<file path="config.mk">
export PLATFORM = asap7
export DESIGN_NAME = note_key_encoder_flat
export DESIGN_NICKNAME = d
export VERILOG_FILES = /design/src/rtl/note_key_encoder_pkg.sv /design/src/rtl/note_key_encoder_if.sv /design/src/rtl/note_key_encoder_debounce_bit.sv /design/src/rtl/note_key_encoder.sv /design/src/flat_wrapper.sv
export SDC_FILE = /design/constraint.sdc
export NUM_CORES = 1
export LEC_CHECK = 0
export BUFFER_PORTS_ARGS = -buffer_cell BUFx2_ASAP7_75t_R
export CAP_MARGIN = 10
export CORE_MARGIN = 2
export CORE_UTILIZATION = 53
export CORNER = TC
export DETAILED_ROUTE_END_ITERATION = 10
export MAX_ROUTING_LAYER = M5
export PLACE_DENSITY = 0.81
export RECOVER_POWER = 100
export SLEW_MARGIN = 20
export SYNTH_ARGS = -nofsm -noshare
export SYNTH_HDL_FRONTEND = slang
export SYNTH_SLANG_ARGS = --single-unit
</file>
<file path="constraint.sdc">
# times in ps, capacitances in fF
create_clock -name CLK -period 210 [get_ports CLK]
set_input_delay 63 -clock CLK [delete_from_list [all_inputs] [get_ports CLK]]
set_output_delay 63 -clock CLK [all_outputs]
set_load 1 [all_outputs]
</file>
<file path="src/rtl/note_key_encoder_pkg.sv">
// Shared note constants, FSM state type and sharp-legality helper for the
// note key encoder and the display logic that consumes its outputs.
package notas_pkg;

  localparam logic [2:0] NOTA_DO    = 3'd0;
  localparam logic [2:0] NOTA_RE    = 3'd1;
  localparam logic [2:0] NOTA_MI    = 3'd2;
  localparam logic [2:0] NOTA_FA    = 3'd3;
  localparam logic [2:0] NOTA_SOL   = 3'd4;
  localparam logic [2:0] NOTA_LA    = 3'd5;
  localparam logic [2:0] NOTA_SI    = 3'd6;
  localparam logic [2:0] NOTA_PAUSA = 3'd7;

  typedef enum logic [0:0] {
    OCIOSO  = 1'b0,
    TOCANDO = 1'b1
  } estado_t;

  // Mi and Si have no sharp on the keyboard; a rest has no sharp either.
  function automatic logic nota_tem_sustenido(input logic [2:0] nota);
    logic tem;
    case (nota)
      NOTA_MI:    tem = 1'b0;
      NOTA_SI:    tem = 1'b0;
      NOTA_PAUSA: tem = 1'b0;
      default:    tem = 1'b1;
    endcase
    return tem;
  endfunction

endpackage

</file>
<file path="src/rtl/note_key_encoder_if.sv">
// Key/switch inputs and latched note outputs of the note key encoder.
// master = key scanner side (drives keys), slave = the encoder itself.
interface note_key_encoder_if;

  logic [6:0] TECLAS;
  logic       TOM_SW;
  logic [2:0] NOTAS;
  logic       TOM_OUT;
  logic       ATIVO;
  logic       VALIDO;

  modport master (
    output TECLAS,
    output TOM_SW,
    input  NOTAS,
    input  TOM_OUT,
    input  ATIVO,
    input  VALIDO
  );

  modport slave (
    input  TECLAS,
    input  TOM_SW,
    output NOTAS,
    output TOM_OUT,
    output ATIVO,
    output VALIDO
  );

endinterface

</file>
<file path="src/rtl/note_key_encoder_debounce_bit.sv">
// One raw input: 2-flop synchroniser followed by a stability counter.
// The debounced value only flips after the synced value has disagreed with
// it on DEBOUNCE_CYCLES consecutive edges; any agreement restarts the count.
module debounce_bit #(
  parameter int DEBOUNCE_CYCLES = 4
) (
  input  logic clk,
  input  logic rst,
  input  logic din,
  output logic dout
);

  localparam int              CNT_W    = $clog2(DEBOUNCE_CYCLES + 1);
  localparam logic [CNT_W-1:0] CNT_LAST = CNT_W'(DEBOUNCE_CYCLES - 1);
  localparam logic [CNT_W-1:0] CNT_ZERO = CNT_W'(0);
  localparam logic [CNT_W-1:0] CNT_ONE  = CNT_W'(1);

  logic             sync1_r;
  logic             sync2_r;
  logic             deb_r;
  logic [CNT_W-1:0] cnt_r;

  // Bring the asynchronous key level into the clock domain.
  always_ff @(posedge clk) begin
    if (rst) begin
      sync1_r <= 1'b0;
      sync2_r <= 1'b0;
    end else begin
      sync1_r <= din;
      sync2_r <= sync1_r;
    end
  end

  // Count consecutive disagreements; accept the new level on the last one.
  always_ff @(posedge clk) begin
    if (rst) begin
      deb_r <= 1'b0;
      cnt_r <= CNT_ZERO;
    end else if (sync2_r != deb_r) begin
      if (cnt_r == CNT_LAST) begin
        deb_r <= sync2_r;
        cnt_r <= CNT_ZERO;
      end else begin
        cnt_r <= cnt_r + CNT_ONE;
      end
    end else begin
      cnt_r <= CNT_ZERO;
    end
  end

  assign dout = deb_r;

endmodule

</file>
<file path="src/rtl/note_key_encoder.sv">
// Note key encoder: debounces seven note keys plus the sharp switch, picks
// the lowest pressed key, latches it (sticky while held) and strobes VALIDO
// whenever the latched note code or sharp flag changes.
module note_key_encoder
  import notas_pkg::*;
#(
  parameter int DEBOUNCE_CYCLES = 4
) (
  input  logic              CLK,
  input  logic              RESET,
  note_key_encoder_if.slave io
);

  logic [7:0] raw_s;
  logic [7:0] deb_s;
  logic [6:0] keys_s;
  logic       tom_s;
  logic [7:0] key_ext_s;
  logic       any_key_s;
  logic [2:0] prio_s;
  logic       prio_tom_s;
  logic       held_key_s;
  logic       held_tom_s;

  estado_t    estado_r;
  estado_t    estado_nxt_s;
  logic [2:0] nota_r;
  logic [2:0] nota_nxt_s;
  logic       tom_r;
  logic       tom_nxt_s;
  logic       ativo_r;
  logic       ativo_nxt_s;
  logic       valido_r;
  logic       valido_nxt_s;

  assign raw_s = {io.TOM_SW, io.TECLAS};

  for (genvar g = 0; g < 8; g++) begin : g_deb
    debounce_bit #(
      .DEBOUNCE_CYCLES(DEBOUNCE_CYCLES)
    ) u_deb (
      .clk (CLK),
      .rst (RESET),
      .din (raw_s[g]),
      .dout(deb_s[g])
    );
  end

  assign keys_s    = deb_s[6:0];
  assign tom_s     = deb_s[7];
  assign key_ext_s = {1'b0, keys_s};
  assign any_key_s = |keys_s;

  // Lowest-index pressed key wins; no key gives the rest code.
  always_comb begin
    prio_s = NOTA_PAUSA;
    casez (keys_s)
      7'b??????1: prio_s = NOTA_DO;
      7'b?????10: prio_s = NOTA_RE;
      7'b????100: prio_s = NOTA_MI;
      7'b???1000: prio_s = NOTA_FA;
      7'b??10000: prio_s = NOTA_SOL;
      7'b?100000: prio_s = NOTA_LA;
      7'b1000000: prio_s = NOTA_SI;
      default:    prio_s = NOTA_PAUSA;
    endcase
  end

  // Effective sharp for a candidate new note and for the currently held one.
  always_comb begin
    prio_tom_s = tom_s & nota_tem_sustenido(prio_s);
    held_tom_s = tom_s & nota_tem_sustenido(nota_r);
    held_key_s = key_ext_s[nota_r];
  end

  // Next-state and next-output logic; VALIDO is raised only on a real change.
  always_comb begin
    estado_nxt_s = estado_r;
    nota_nxt_s   = nota_r;
    tom_nxt_s    = tom_r;
    ativo_nxt_s  = ativo_r;
    valido_nxt_s = 1'b0;
    case (estado_r)
      OCIOSO: begin
        if (any_key_s) begin
          nota_nxt_s   = prio_s;
          tom_nxt_s    = prio_tom_s;
          ativo_nxt_s  = 1'b1;
          valido_nxt_s = 1'b1;
          estado_nxt_s = TOCANDO;
        end else begin
          nota_nxt_s   = NOTA_PAUSA;
          tom_nxt_s    = 1'b0;
          ativo_nxt_s  = 1'b0;
        end
      end
      TOCANDO: begin
        if (held_key_s) begin
          if (held_tom_s != tom_r) begin
            tom_nxt_s    = held_tom_s;
            valido_nxt_s = 1'b1;
          end else begin
            tom_nxt_s    = tom_r;
          end
        end else if (any_key_s) begin
          nota_nxt_s   = prio_s;
          tom_nxt_s    = prio_tom_s;
          valido_nxt_s = 1'b1;
        end else begin
          nota_nxt_s   = NOTA_PAUSA;
          tom_nxt_s    = 1'b0;
          ativo_nxt_s  = 1'b0;
          valido_nxt_s = 1'b1;
          estado_nxt_s = OCIOSO;
        end
      end
      default: begin
        nota_nxt_s   = NOTA_PAUSA;
        tom_nxt_s    = 1'b0;
        ativo_nxt_s  = 1'b0;
        estado_nxt_s = OCIOSO;
      end
    endcase
  end

  // State and output registers; reset returns to rest with no strobe.
  always_ff @(posedge CLK) begin
    if (RESET) begin
      estado_r <= OCIOSO;
      nota_r   <= NOTA_PAUSA;
      tom_r    <= 1'b0;
      ativo_r  <= 1'b0;
      valido_r <= 1'b0;
    end else begin
      estado_r <= estado_nxt_s;
      nota_r   <= nota_nxt_s;
      tom_r    <= tom_nxt_s;
      ativo_r  <= ativo_nxt_s;
      valido_r <= valido_nxt_s;
    end
  end

  assign io.NOTAS   = nota_r;
  assign io.TOM_OUT = tom_r;
  assign io.ATIVO   = ativo_r;
  assign io.VALIDO  = valido_r;

endmodule

</file>
<file path="src/flat_wrapper.sv">
// flat-port wrapper written by rule: the top's interface ports become plain ports
module note_key_encoder_flat import notas_pkg::*;
#(
  parameter int DEBOUNCE_CYCLES = 4
)
  (CLK, RESET, io_TECLAS, io_TOM_SW, io_NOTAS, io_TOM_OUT, io_ATIVO, io_VALIDO);
  note_key_encoder_if io_i ();
  input  logic CLK;
  input  logic RESET;
  input wire logic [$bits(io_i.TECLAS)-1:0] io_TECLAS;
  input wire logic [$bits(io_i.TOM_SW)-1:0] io_TOM_SW;
  output wire logic [$bits(io_i.NOTAS)-1:0] io_NOTAS;
  output wire logic [$bits(io_i.TOM_OUT)-1:0] io_TOM_OUT;
  output wire logic [$bits(io_i.ATIVO)-1:0] io_ATIVO;
  output wire logic [$bits(io_i.VALIDO)-1:0] io_VALIDO;
  assign io_i.TECLAS = io_TECLAS;
  assign io_i.TOM_SW = io_TOM_SW;
  assign io_NOTAS = io_i.NOTAS;
  assign io_TOM_OUT = io_i.TOM_OUT;
  assign io_ATIVO = io_i.ATIVO;
  assign io_VALIDO = io_i.VALIDO;
  note_key_encoder #(.DEBOUNCE_CYCLES(DEBOUNCE_CYCLES)) u_core (.CLK(CLK), .RESET(RESET), .io(io_i));
endmodule
</file>
# Word-level counts from Yosys, hierarchy flattened
# Cells that the tools add are included.
# op_classes
n_addsub,8
order_cmp,1
eq_ne,32
n_mux,21
bitwise_logic,11
n_reduce_logical,20
# op_table
operator,n
"equality test 3 x 2 -> 1 bit, second input constant",10
OR reduction 3 bit,10
"adder 3 x 1 -> 3 bit, second input constant",8
one-hot mux 3 bit (7 select lines),1
AND reduction 2 bit,9
"equality test 3 bit, second input constant",5
two-way mux 1 bit,12
!= test 1 bit,9
NOT 1 bit,9
one-hot mux 1 bit (2 select lines),4
"equality test 7 bit, second input constant",1
OR reduction 7 bit,1
"equality test 6 bit, second input constant",1
two-way mux 3 bit,2
one-hot mux 3 bit (2 select lines),1
"equality test 5 bit, second input constant",1
"equality test 4 bit, second input constant",1
"< comparator 3 x 4 -> 1 bit, second input constant",1
"!= test 2 bit, second input constant",2
binary-select mux 1 bit (select 3 bit),1
"!= test 3 bit, second input constant",1
AND 1 bit,2
"equality test 2 bit, second input constant",1
# totals
regBits,55
inputBits,10
out_inout_bits,6
wordCells,130

# Logic depth before layout (Yosys ltp)
# Gate-level depths: netlist (run 1).
# logic_depth
depth_word,9
ltp_mapped,6
ltp_nobuf,5

# Hierarchy
# A second synthesis (run 1) with hierarchy kept.
# unflattened
cells_unflattened,221
hier_area_um2,31.624
# by_module_without_submodules
mod,instances,cells_per_inst,area_per_inst_um2,seq_area_each_um2
debounce_bit,8,20,3.091,1.750
note_key_encoder,1,61,6.896,2.041

# Worst setup path before layout (run 1)
# Ideal clock, no wire load.
# synth_path
path_kind,flip-flop to flip-flop
from,reg u_core.nota_r[1] (netlist: u_core.io.NOTAS[1])
to,reg u_core.nota_r[2] (netlist: u_core.io.NOTAS[2])
setup_ps,20.3
arrival_ps,214.5
required_ps,189.7
slack_ps,-24.8
stages_incl_launch_ff,6
n_path_buf,0
period_less_slack_ps,234.8
path_cell_list,DFFHQNx1 -> INVx3 -> OA211x2 -> OR3x2 -> NAND2x2 -> AO221x2
# synth_via
elab_chain_len,3
# synth_rtl
item,line,text
start: declaration,note_key_encoder.sv:27,logic [2:0] nota_r;
start signal: assignment,note_key_encoder.sv:136,nota_r <= nota_nxt_s;
binary-select mux 1 bit (select 3 bit),note_key_encoder.sv:73,held_key_s = key_ext_s[nota_r];
two-way mux 1 bit (implied by the code),note_key_encoder.sv:73,
!= test 2 bit (no line),-,
# Every way passes these cells. The select of a mux whose other input is x is not followed.
# A chain may end at the register's enable or synchronous reset.

# Final worst setup path (run 1)
# layout_path
from,reg u_core.nota_r[0] (netlist: u_core.io.NOTAS[0])
to,reg u_core.nota_r[2] (netlist: u_core.io.NOTAS[2])
# The elaborated chain is that of the path after synthesis.

==> out/results.ini, run 1 <==
[detailed_routing]
ant_nets = 0
routed_wl_um = 406
vias_per_cell = 5.52
avgRoutedWirePerCell_um = 1.26
drtIter0Drc = 95
vias = 1771
drtPass1Iterations = 2
drc_errors = 0

[timing]
period_needed_ps = 246
fin_skew_ps = 5.39
tightestPinTransition_ps = 75.6
slew_viol_final = 0
hold_viol = 0
rsz0062_at_grt = yes
period_share_pct = 117
setup_violations = 10
layout_setup_ws_ps = -35.9
slew_headroom_pct = 76.4
fmax_mhz = 4070

[placement]
numPortBuffers = 15
dpl_cell_area_um2 = 35.1
dp_hpwl_um = 302
place.gp.congestion = 0.631

[final_layout]
final_nets = 277
n_fill_cell = 281
area_delta_synth_final_pct = 19.0
diodes = 0
final_cell_area_um2 = 37.2
drive_gt1_share_pct = 47.2

[clock_network]
cts_sinks = 55
cts_buffers = 5
root_buffer = BUFx2
ctsHoldBuffers = 0
clockBufferDepth = 2
tritoncts = done
clk_pin_slew_ps = 46
clk_latency_ps = 56
htreeDepth = 2

[worst_setup_path]
critical_path_class = reg -> reg
critical_path.endpoint_type = flip-flop
start_kind = flip-flop
crit_arrival_ps = 293
cp_max_fo = 5
r2r_cells = 6
worst_ep_required_time_ps = 257

[pwr]
leakagePower_nw = 38.4
p_sw_mw = 0.103
finalPower_mw = 0.480
power.share.sequential_pct = 65.7
p_clk_share_pct = 29.7
peakVddDrop_uv = 2880
switching_share_pct = 21.4
p_int_mw = 0.377
power_frac_comb_pct = 4.6
cellPowerDensity_mw_per_mm2 = 12900

[logic_synthesis]
syn_area_um2 = 31.3
postSynthCellCount = 217
yosys_warnings = 1
avgSynthCellArea_um2 = 0.144
synth-seq-cells = 55
yosysTopAreaCellShare_pct = 51.3
yosysSeqAreaShare_pct = 51.3
syn_nets = 227
yosys.area.top_type = DFFHQNx1
synthFlopType = DFFHQNx1
synth.most_common_cell = DFFHQNx1
ys_async_sr_fraction_pct = 0
ys_top_cells_by_count = DFFHQNx1 (55), INVx1 (27), AND3x1 (18)
synth_cell_types = 27
yosys-top-cells-area = DFFHQNx1 (51%), XOR2x2 (8.2%), OA211x2 (5.2%)

[floorplan]
core_area_um2 = 55.5
die_h_um = 11.7
ioPinCount = 16
die_area_um2 = 136
start_util_pct = 56.3
die_w_um = 11.7
row_count = 27

[global_routing]
grt_pass1_wl_um = 706
track_usage_pct = 5.08
grt.overflow.total = 0
grt_pass1_vias = 1667
grt_start_max_net_pins = 25

[min_path]
hold_depth = 2
hp-class = in -> reg

[job]
maxCapViolations = 0

[status]
status = finished, violations left
violations = setup timing

## final timing paths
kind	from	endpoint	slack, ps
worst min-delay path	io_TOM_SW	u_core.g_deb[7].u_deb.sync1_r	15
worst min register to register	u_core.g_deb[0].u_deb.sync1_r	u_core.g_deb[0].u_deb.sync2_r	44
worst max register to register	u_core.io.NOTAS[0]	u_core.io.NOTAS[2]	-36
worst max-delay path	u_core.io.NOTAS[0]	u_core.io.NOTAS[2]	-36
## layout make-up
class | instances | area [um2] | share of cell area (%)
multi-input combinational | 125 | 13.2 | 35.6
sequential | 55 | 16.1 | 43.2
timing repair buffer | 50 | 4.29 | 11.5
inverter | 30 | 1.37 | 3.68
clock buffer | 7 | 0.685 | 1.84
tap | 54 | 1.57 | 4.23
## repair_timing
action | 4_1_cts | 5_1_grt
setup endpoints to repair | 11 | 12
resized for setup | 9 | 1
pin swaps | 6 | 6
setup buffers | 8 | 7
## logic make-up (layout without fill, tap and decap cells)
| group | Yosys count | in the layout | share of synthesized area [%] |
|---|---|---|---|
| compound gates | 29 | 29 | 10.9 |
| xor+xnor | 17 | 17 | 8.72 |
| buf+inv | 37 | 87 | 6.39 |
| flops | 55 | 55 | 51.3 |
| simple gates | 79 | 79 | 22.7 |
## power groups by stage
| stage | sequential [mW] | combinational [mW] | clock [mW] |
|---|---|---|---|
| global placement | 0.329 | 0.0226 | 0 |
| CTS | 0.315 | 0.0231 | 0.144 |
| floorplan | 0.329 | 0.0165 | 0 |
| global route | 0.315 | 0.0235 | 0.152 |
| finish | 0.315 | 0.0223 | 0.142 |
| detailed placement | 0.329 | 0.0230 | 0 |
## layout by cell type (no fill, tap or decap)
cell,n
AND2x2,14
AND3x1,18
AND4x1,6
AND4x2,1
AO21x1,3
AO221x1,1
AO221x2,1
AOI21x1,3
BUFx10,1
BUFx2,27
BUFx3,24
BUFx4f,1
BUFx6f,4
DFFHQNx1,54
DFFHQNx2,1
INVx1,27
INVx2,2
INVx3,1
NAND2x1,12
NAND2x2,1
NOR2x1,10
OA211x2,14
OA21x2,5
OA31x2,1
OAI21x1,1
OR2x2,10
OR3x1,6
OR3x2,1
XNOR2x2,1
XOR2x2,16
## per-layer routing
layer  global-route usage, %  up-vias  routed length (um)
M1                         -      799                   -
M2                      8.77      910                 177
M3                      7.13       52                 191
M4                      1.82       10                  27
M5                      1.39        0                   9
M6                         -        0                   0
M7                         -        -                   0
## critical path, cell delays in order, from the launching register on
cell and delay, ps:
DFFHQNx2 73, BUFx6f 24, NAND2x1 8, OA211x2 35, OR3x2 42, NAND2x2 21
AO221x2 30
## stage by stage
step	hold WS [ps]	cells	util (%)	setup WS, ps	setup TNS, ps
2_1_floorplan	48.9	217	-	-21.2	-59.8
3_3_place_gp	48.5	299	63.3	-27.3	-94.2
3_5_place_dp	49.1	299	63.3	-30.1	-107
4_1_cts	14.1	314	66.3	-36.1	-225
5_1_grt	10.1	321	67.0	-42.6	-314
6_report	15.4	321	67.0	-35.9	-228
## registers in the layout, indices dropped and copies added, names as in the netlist
name                        count
u_core.g_deb.u_deb.sync2_r      8
u_core.io.ATIVO                 1
u_core.g_deb.u_deb.sync1_r      8
u_core.io.VALIDO                1
u_core.io.TOM_OUT               1
u_core.estado_r                 1
u_core.g_deb.u_deb.dout         8
u_core.io.NOTAS                 3
u_core.g_deb.u_deb.cnt_r       24
(Power assumes the default switching activity.)
==> inputs of run 2 (changes only) <==
Settings changed: PLACE_DENSITY 0.81 to 0.74.
==> run 2 against run 1 <==
  * Global-route usage fell by 0.092 points
  * Critical path depth fell by 3
  * Wire length fell by 0.74%
  * First-iteration DRC count fell by 66%
  * Count of clock-buffer cells in the layout rose by 1
  * The run still ends with setup timing unresolved
==> out/results.ini, run 2 (same netlist as run 1, synthesis figures left out) <==
[global_routing]
grt-busiest-layer = M2  ; unchanged
grt.overflow.total = 0  ; unchanged
gr-usage-m3_pct = 7.22  ; was 7.13%
grt_pass1_vias = 1665  ; was 1667
grtUsagem2_pct = 8.31  ; was 8.77%
grt_pass1_wl_um = 691  ; was 706 um
track_usage_pct = 4.99  ; was 5.08%
grt_start_max_net_pins = 22  ; was 25
gr-usage-m4_pct = 2.00  ; was 1.82%

[final_layout]
top_register = u_core.g_deb.u_deb.cnt_r  ; unchanged
layout_commonest_cell = DFFHQNx1  ; unchanged
drive_gt1_share_pct = 46.2  ; was 47.2%
final_cell_mix = DFFHQNx1 (54), BUFx2 (29), INVx1 (27), AND3x1 (18), BUFx3 (17)  ; was DFFHQNx1 (54), INVx1 (27), BUFx2 (27), BUFx3 (24), AND3x1 (18)
largest_reg_flops = 24  ; unchanged
final_util_pct = 66.2  ; was 67.0%
final_nets = 271  ; was 277
n_fill_cell = 278  ; was 281
diodes = 0  ; unchanged
final_cell_area_um2 = 36.8  ; was 37.2 um2
area_delta_synth_final_pct = 17.6  ; was 19.0%

[timing]
setup_violations = 10  ; unchanged
slew_viol_final = 0  ; unchanged
layout_setup_ws_ps = -35.4  ; was -35.9 ps
tightestPinTransition_ps = 66.5  ; was 75.6 ps
period_share_pct = 117  ; about the same
period_needed_ps = 245  ; was 246 ps
hold_viol = 0  ; unchanged
fin_skew_ps = 6.98  ; was 5.39 ps
finalSetupTns_ps = -202  ; was -228 ps
slew_headroom_pct = 79.2  ; was 76.4%
fmax_mhz = 4070  ; about the same
rsz0062_at_grt = yes  ; unchanged

[detailed_routing]
drc_errors = 0  ; unchanged
vias = 1770  ; was 1771
drtIter0Drc = 32  ; was 95
wl_m3_um = 181  ; was 191 um
wl_m2_um = 184  ; was 177 um
wl_m4_um = 26  ; was 27 um
drtPass1Iterations = 2  ; unchanged
ant_nets = 0  ; unchanged
vias_per_cell = 5.60  ; was 5.52
avgRoutedWirePerCell_um = 1.28  ; was 1.26 um
routed_wl_um = 403  ; was 406 um

[placement]
dp_hpwl_um = 308  ; was 302 um
place.gp.congestion = 0.605  ; was 0.631
dpl_cell_area_um2 = 35.0  ; was 35.1 um2
numPortBuffers = 15  ; unchanged

[job]
maxCapViolations = 0  ; unchanged

[status]
status = finished, violations left  ; unchanged
violations = setup timing  ; unchanged

[clock_network]
clk_pin_slew_ps = 47  ; was 46 ps
tritoncts = done  ; unchanged
cts_sinks = 55  ; unchanged
htreeDepth = 2  ; unchanged
clockBufferDepth = 2  ; unchanged
cts_buffers = 5  ; unchanged
root_buffer = BUFx2  ; unchanged
ctsHoldBuffers = 0  ; unchanged
clk_latency_ps = 58  ; was 56 ps

[worst_setup_path]
cp_max_fo = 4  ; was 5
worst_ep_required_time_ps = 147  ; was 257 ps
start_kind = flip-flop  ; unchanged
crit_arrival_ps = 182  ; was 293 ps
critical_path.endpoint_type = output port  ; was flip-flop
critical_path_class = reg -> out  ; was reg -> reg

[floorplan]
ioPinCount = 16  ; unchanged
die_w_um = 11.7  ; unchanged
row_count = 27  ; unchanged
die_area_um2 = 136  ; unchanged
start_util_pct = 56.3  ; unchanged
core_area_um2 = 55.5  ; unchanged
die_h_um = 11.7  ; unchanged

[pwr]
peakVddDrop_uv = 3060  ; was 2880 uV
cellPowerDensity_mw_per_mm2 = 13100  ; was 12900 mW/mm2
leakagePower_nw = 37.5  ; was 38.4 nW

[min_path]
hp-class = in -> reg  ; unchanged

==> run 2: cell types whose count changed in the layout (fill, tap and decap cells not counted), sizes merged <==
cell / before / now
BUF: 57 / 52
==> run 2: power by group <==
group	internal [mW]	total, mW	switching (mW)
sequential	0.312	0.315	0.00357
clock	0.0536	0.143	0.0891
combinational	0.0120	0.0220	0.00992
total	0.377	0.480	0.103
==> run 2: worst paths after layout <==
check                           slack (ps)                            end  depth (start not counted)                     startpoint
worst max register to register         -32             u_core.io.NOTAS[2]                          6             u_core.io.NOTAS[0]
worst min-delay path                    15  u_core.g_deb[5].u_deb.sync1_r                          2                   io_TECLAS[5]
worst max-delay path                   -35                    io_NOTAS[1]                          3             u_core.io.NOTAS[1]
worst min register to register          44  u_core.g_deb[3].u_deb.sync2_r                          1  u_core.g_deb[3].u_deb.sync1_r
==> run 2: critical path: stages (launching register included) <==
cell      delay (ps)
DFFHQNx1          78
INVx3             13
BUFx6f            19
BUFx6f            15
==> run 2: stage by stage <==
stage	cells	power [mW]	worst slack [ps]	hold slack [ps]
3_3_place_gp	297	0.352	-27.2	48.7
5_1_grt	316	0.493	-43.5	9.50
2_1_floorplan	217	0.346	-21.2	48.9
3_5_place_dp	297	0.352	-29.1	49.0
6_report	316	0.480	-35.4	15.5
4_1_cts	312	0.483	-38.8	14.7
==> run 2: repair_timing <==
action                                  4_1_cts  5_1_grt
pin swaps                                     8        9
setup buffers                                 7        4
endpoints found under the setup margin       11       12
resized for setup                            10        1
cloned                                        0        0
==> run 2: layout make-up <==
class	instances	area, um2	share of cell area, %
clock buffers	8	0.714	1.94
flip-flops and latches	55	16.1	43.7
repair buffers	44	3.82	10.4
inverters	30	1.37	3.73
multi-input cells	125	13.2	36.0
well taps	54	1.57	4.28
==> run 2: layer usage <==
layer,share of wire (%),vias to the layer above
M2,46,922
M5,2.5,0
M7,0,-
M4,6.5,11
M3,45,49
M6,0,0
M1,-,788
==> inputs of run 3 (changes only) <==
Settings changed: CORE_ASPECT_RATIO set to 1.75, PLACE_DENSITY 0.74 to 0.76.
==> run 3 against run 2 <==
  * The run still ends with setup timing unresolved
  * Sequential cell count unchanged
  * Sequential share of layout area unchanged
  * Critical path depth up 3
  * Setup slack better by 2.9 ps
  * Largest cell class unchanged
  * Highest routed layer unchanged
==> out/results.ini, run 3 (same netlist as run 1, synthesis figures left out) <==
[clock_network]
clk_latency_ps = 58  ; about the same
cts_sinks = 55  ; unchanged
htreeDepth = 2  ; unchanged
clockBufferDepth = 2  ; unchanged
root_buffer = BUFx2  ; unchanged
cts_buffers = 5  ; unchanged
clk_pin_slew_ps = 45  ; was 47 ps
tritoncts = done  ; unchanged

[detailed_routing]
routed_wl_um = 410  ; was 403 um
vias_per_cell = 5.20  ; was 5.60
vias = 1715  ; was 1770
drtIter0Drc = 42  ; was 32
avgRoutedWirePerCell_um = 1.24  ; was 1.28 um
drtPass1Iterations = 4  ; was 2
drc_errors = 0  ; unchanged
ant_nets = 0  ; unchanged

[floorplan]
row_count = 37  ; was 27
core_area_um2 = 57.2  ; was 55.5 um2
ioPinCount = 16  ; unchanged
start_util_pct = 54.7  ; was 56.3%
die_area_um2 = 139  ; was 136 um2
die_h_um = 14.2  ; was 11.7 um
die_w_um = 9.81  ; was 11.7 um

[worst_setup_path]
start_kind = flip-flop  ; unchanged
crit_chain = BUFx3 -> NAND2x1 -> OA211x2 -> OA31x2 -> NAND2x2 -> AO221x2  ; was INVx3 -> BUFx6f -> BUFx6f
crit_slowest_cell = DFFHQNx1  ; unchanged
cp_max_fo = 5  ; was 4
crit_arrival_ps = 288  ; was 182 ps
critical_path.endpoint_type = flip-flop  ; was output port
critical_path_class = reg -> reg  ; was reg -> out
max_stage_delay_ps = 72  ; was 78 ps
critPathBufInv = 1  ; was 3
cp_top_family = compound AO/OA/AOI/OAI gates  ; was flip-flops
worst_ep_required_time_ps = 255  ; was 147 ps

[placement]
numPortBuffers = 15  ; unchanged
place.gp.congestion = 0.515  ; was 0.605
dp_hpwl_um = 311  ; was 308 um

[final_layout]
drive_gt1_share_pct = 44.9  ; was 46.2%
diodes = 0  ; unchanged
largest_reg_flops = 24  ; unchanged
final_cell_mix = DFFHQNx1 (54), INVx1 (27), BUFx2 (23), BUFx3 (19), AND3x1 (18)  ; was DFFHQNx1 (54), BUFx2 (29), INVx1 (27), AND3x1 (18), BUFx3 (17)
area_delta_synth_final_pct = 17.6  ; unchanged
layout_commonest_cell = DFFHQNx1  ; unchanged
final_nets = 266  ; was 271
top_register = u_core.g_deb.u_deb.cnt_r  ; unchanged
final_util_pct = 64.3  ; was 66.2%

[timing]
setup_violations = 10  ; unchanged
period_needed_ps = 243  ; was 245 ps
hold_viol = 0  ; unchanged
layout_setup_ws_ps = -32.5  ; was -35.4 ps
hold_ws_ps = 14.8  ; was 15.5 ps
tightestPinTransition_ps = 105  ; was 66.5 ps
rsz0062_at_grt = yes  ; unchanged
slew_viol_final = 0  ; unchanged
fin_skew_ps = 6.01  ; was 6.98 ps
fmax_mhz = 4120  ; was 4070 MHz
period_share_pct = 115  ; was 117%
slew_headroom_pct = 67.2  ; was 79.2%

[global_routing]
grt.overflow.total = 0  ; unchanged
grt_pass1_wl_um = 727  ; was 691 um
grt_pass1_vias = 1754  ; was 1665
grt_start_max_net_pins = 33  ; was 22
track_usage_pct = 5.15  ; was 4.99%

[min_path]
hp-class = in -> reg  ; unchanged

[pwr]
leakagePower_nw = 36.3  ; was 37.5 nW
cellPowerDensity_mw_per_mm2 = 13000  ; was 13100 mW/mm2
peakVddDrop_uv = 7750  ; was 3060 uV
finalPower_mw = 0.478  ; was 0.480 mW

[status]
status = finished, violations left  ; unchanged
violations = setup timing  ; unchanged

[job]
maxCapViolations = 0  ; unchanged

[run 3: final timing paths]
kind                                                     from                             to  slack, ps  cells after the start
worst min-delay path                             io_TECLAS[3]  u_core.g_deb[3].u_deb.sync1_r         15                      2
worst min register to register  u_core.g_deb[2].u_deb.sync1_r  u_core.g_deb[2].u_deb.sync2_r         42                      1
worst max register to register             u_core.io.NOTAS[1]             u_core.io.NOTAS[2]        -33                      6
worst max-delay path                       u_core.io.NOTAS[1]             u_core.io.NOTAS[2]        -33                      6
[run 3: area by class of cell]
| type | count | area [um2] |
|---|---|---|
| Fill cell | 307 | 20.4 |
| Sequential cell | 55 | 16.1 |
| Multi-Input combinational cell | 125 | 13.2 |
| Timing Repair Buffer | 39 | 3.27 |
| Tap cell | 74 | 2.16 |
| Inverter | 30 | 1.37 |
| Clock buffer | 7 | 0.685 |
[run 3: what timing repair did]
item,in CTS,in global routing
setup buffers,7,0
hold buffers,0,0
pin swaps,5,2
gates resized for setup,9,1
setup endpoints to repair,11,12
hold endpoints to repair,0,0
[run 3: per-layer routing]
layer | wire [um] | vias up | global-route usage (%)
M7 | 0 | - | -
M6 | 0 | 0 | -
M5 | 7 | 0 | 1.33
M4 | 23 | 7 | 1.67
M3 | 209 | 44 | 8.45
M2 | 169 | 887 | 7.73
M1 | - | 777 | -
[run 3: report_power, final]
part	switching (mW)	internal [mW]	leakage (nW)	total, mW
clock network	0.0891	0.0530	0.784	0.142
registers	0.00356	0.312	12.2	0.315
logic	0.00959	0.0112	23.3	0.0208
[run 3: stage by stage]
stage | cells | TNS, ps | cell area, um2 | setup WS [ps]
floorplan | 217 | -59.8 | 31.3 | -21.2
global placement | 316 | -94.1 | 35.4 | -26.8
detailed placement | 316 | -108 | 35.4 | -29.0
CTS | 330 | -213 | 36.9 | -32.2
global route | 330 | -293 | 36.8 | -38.6
finish | 330 | -207 | 36.8 | -32.5
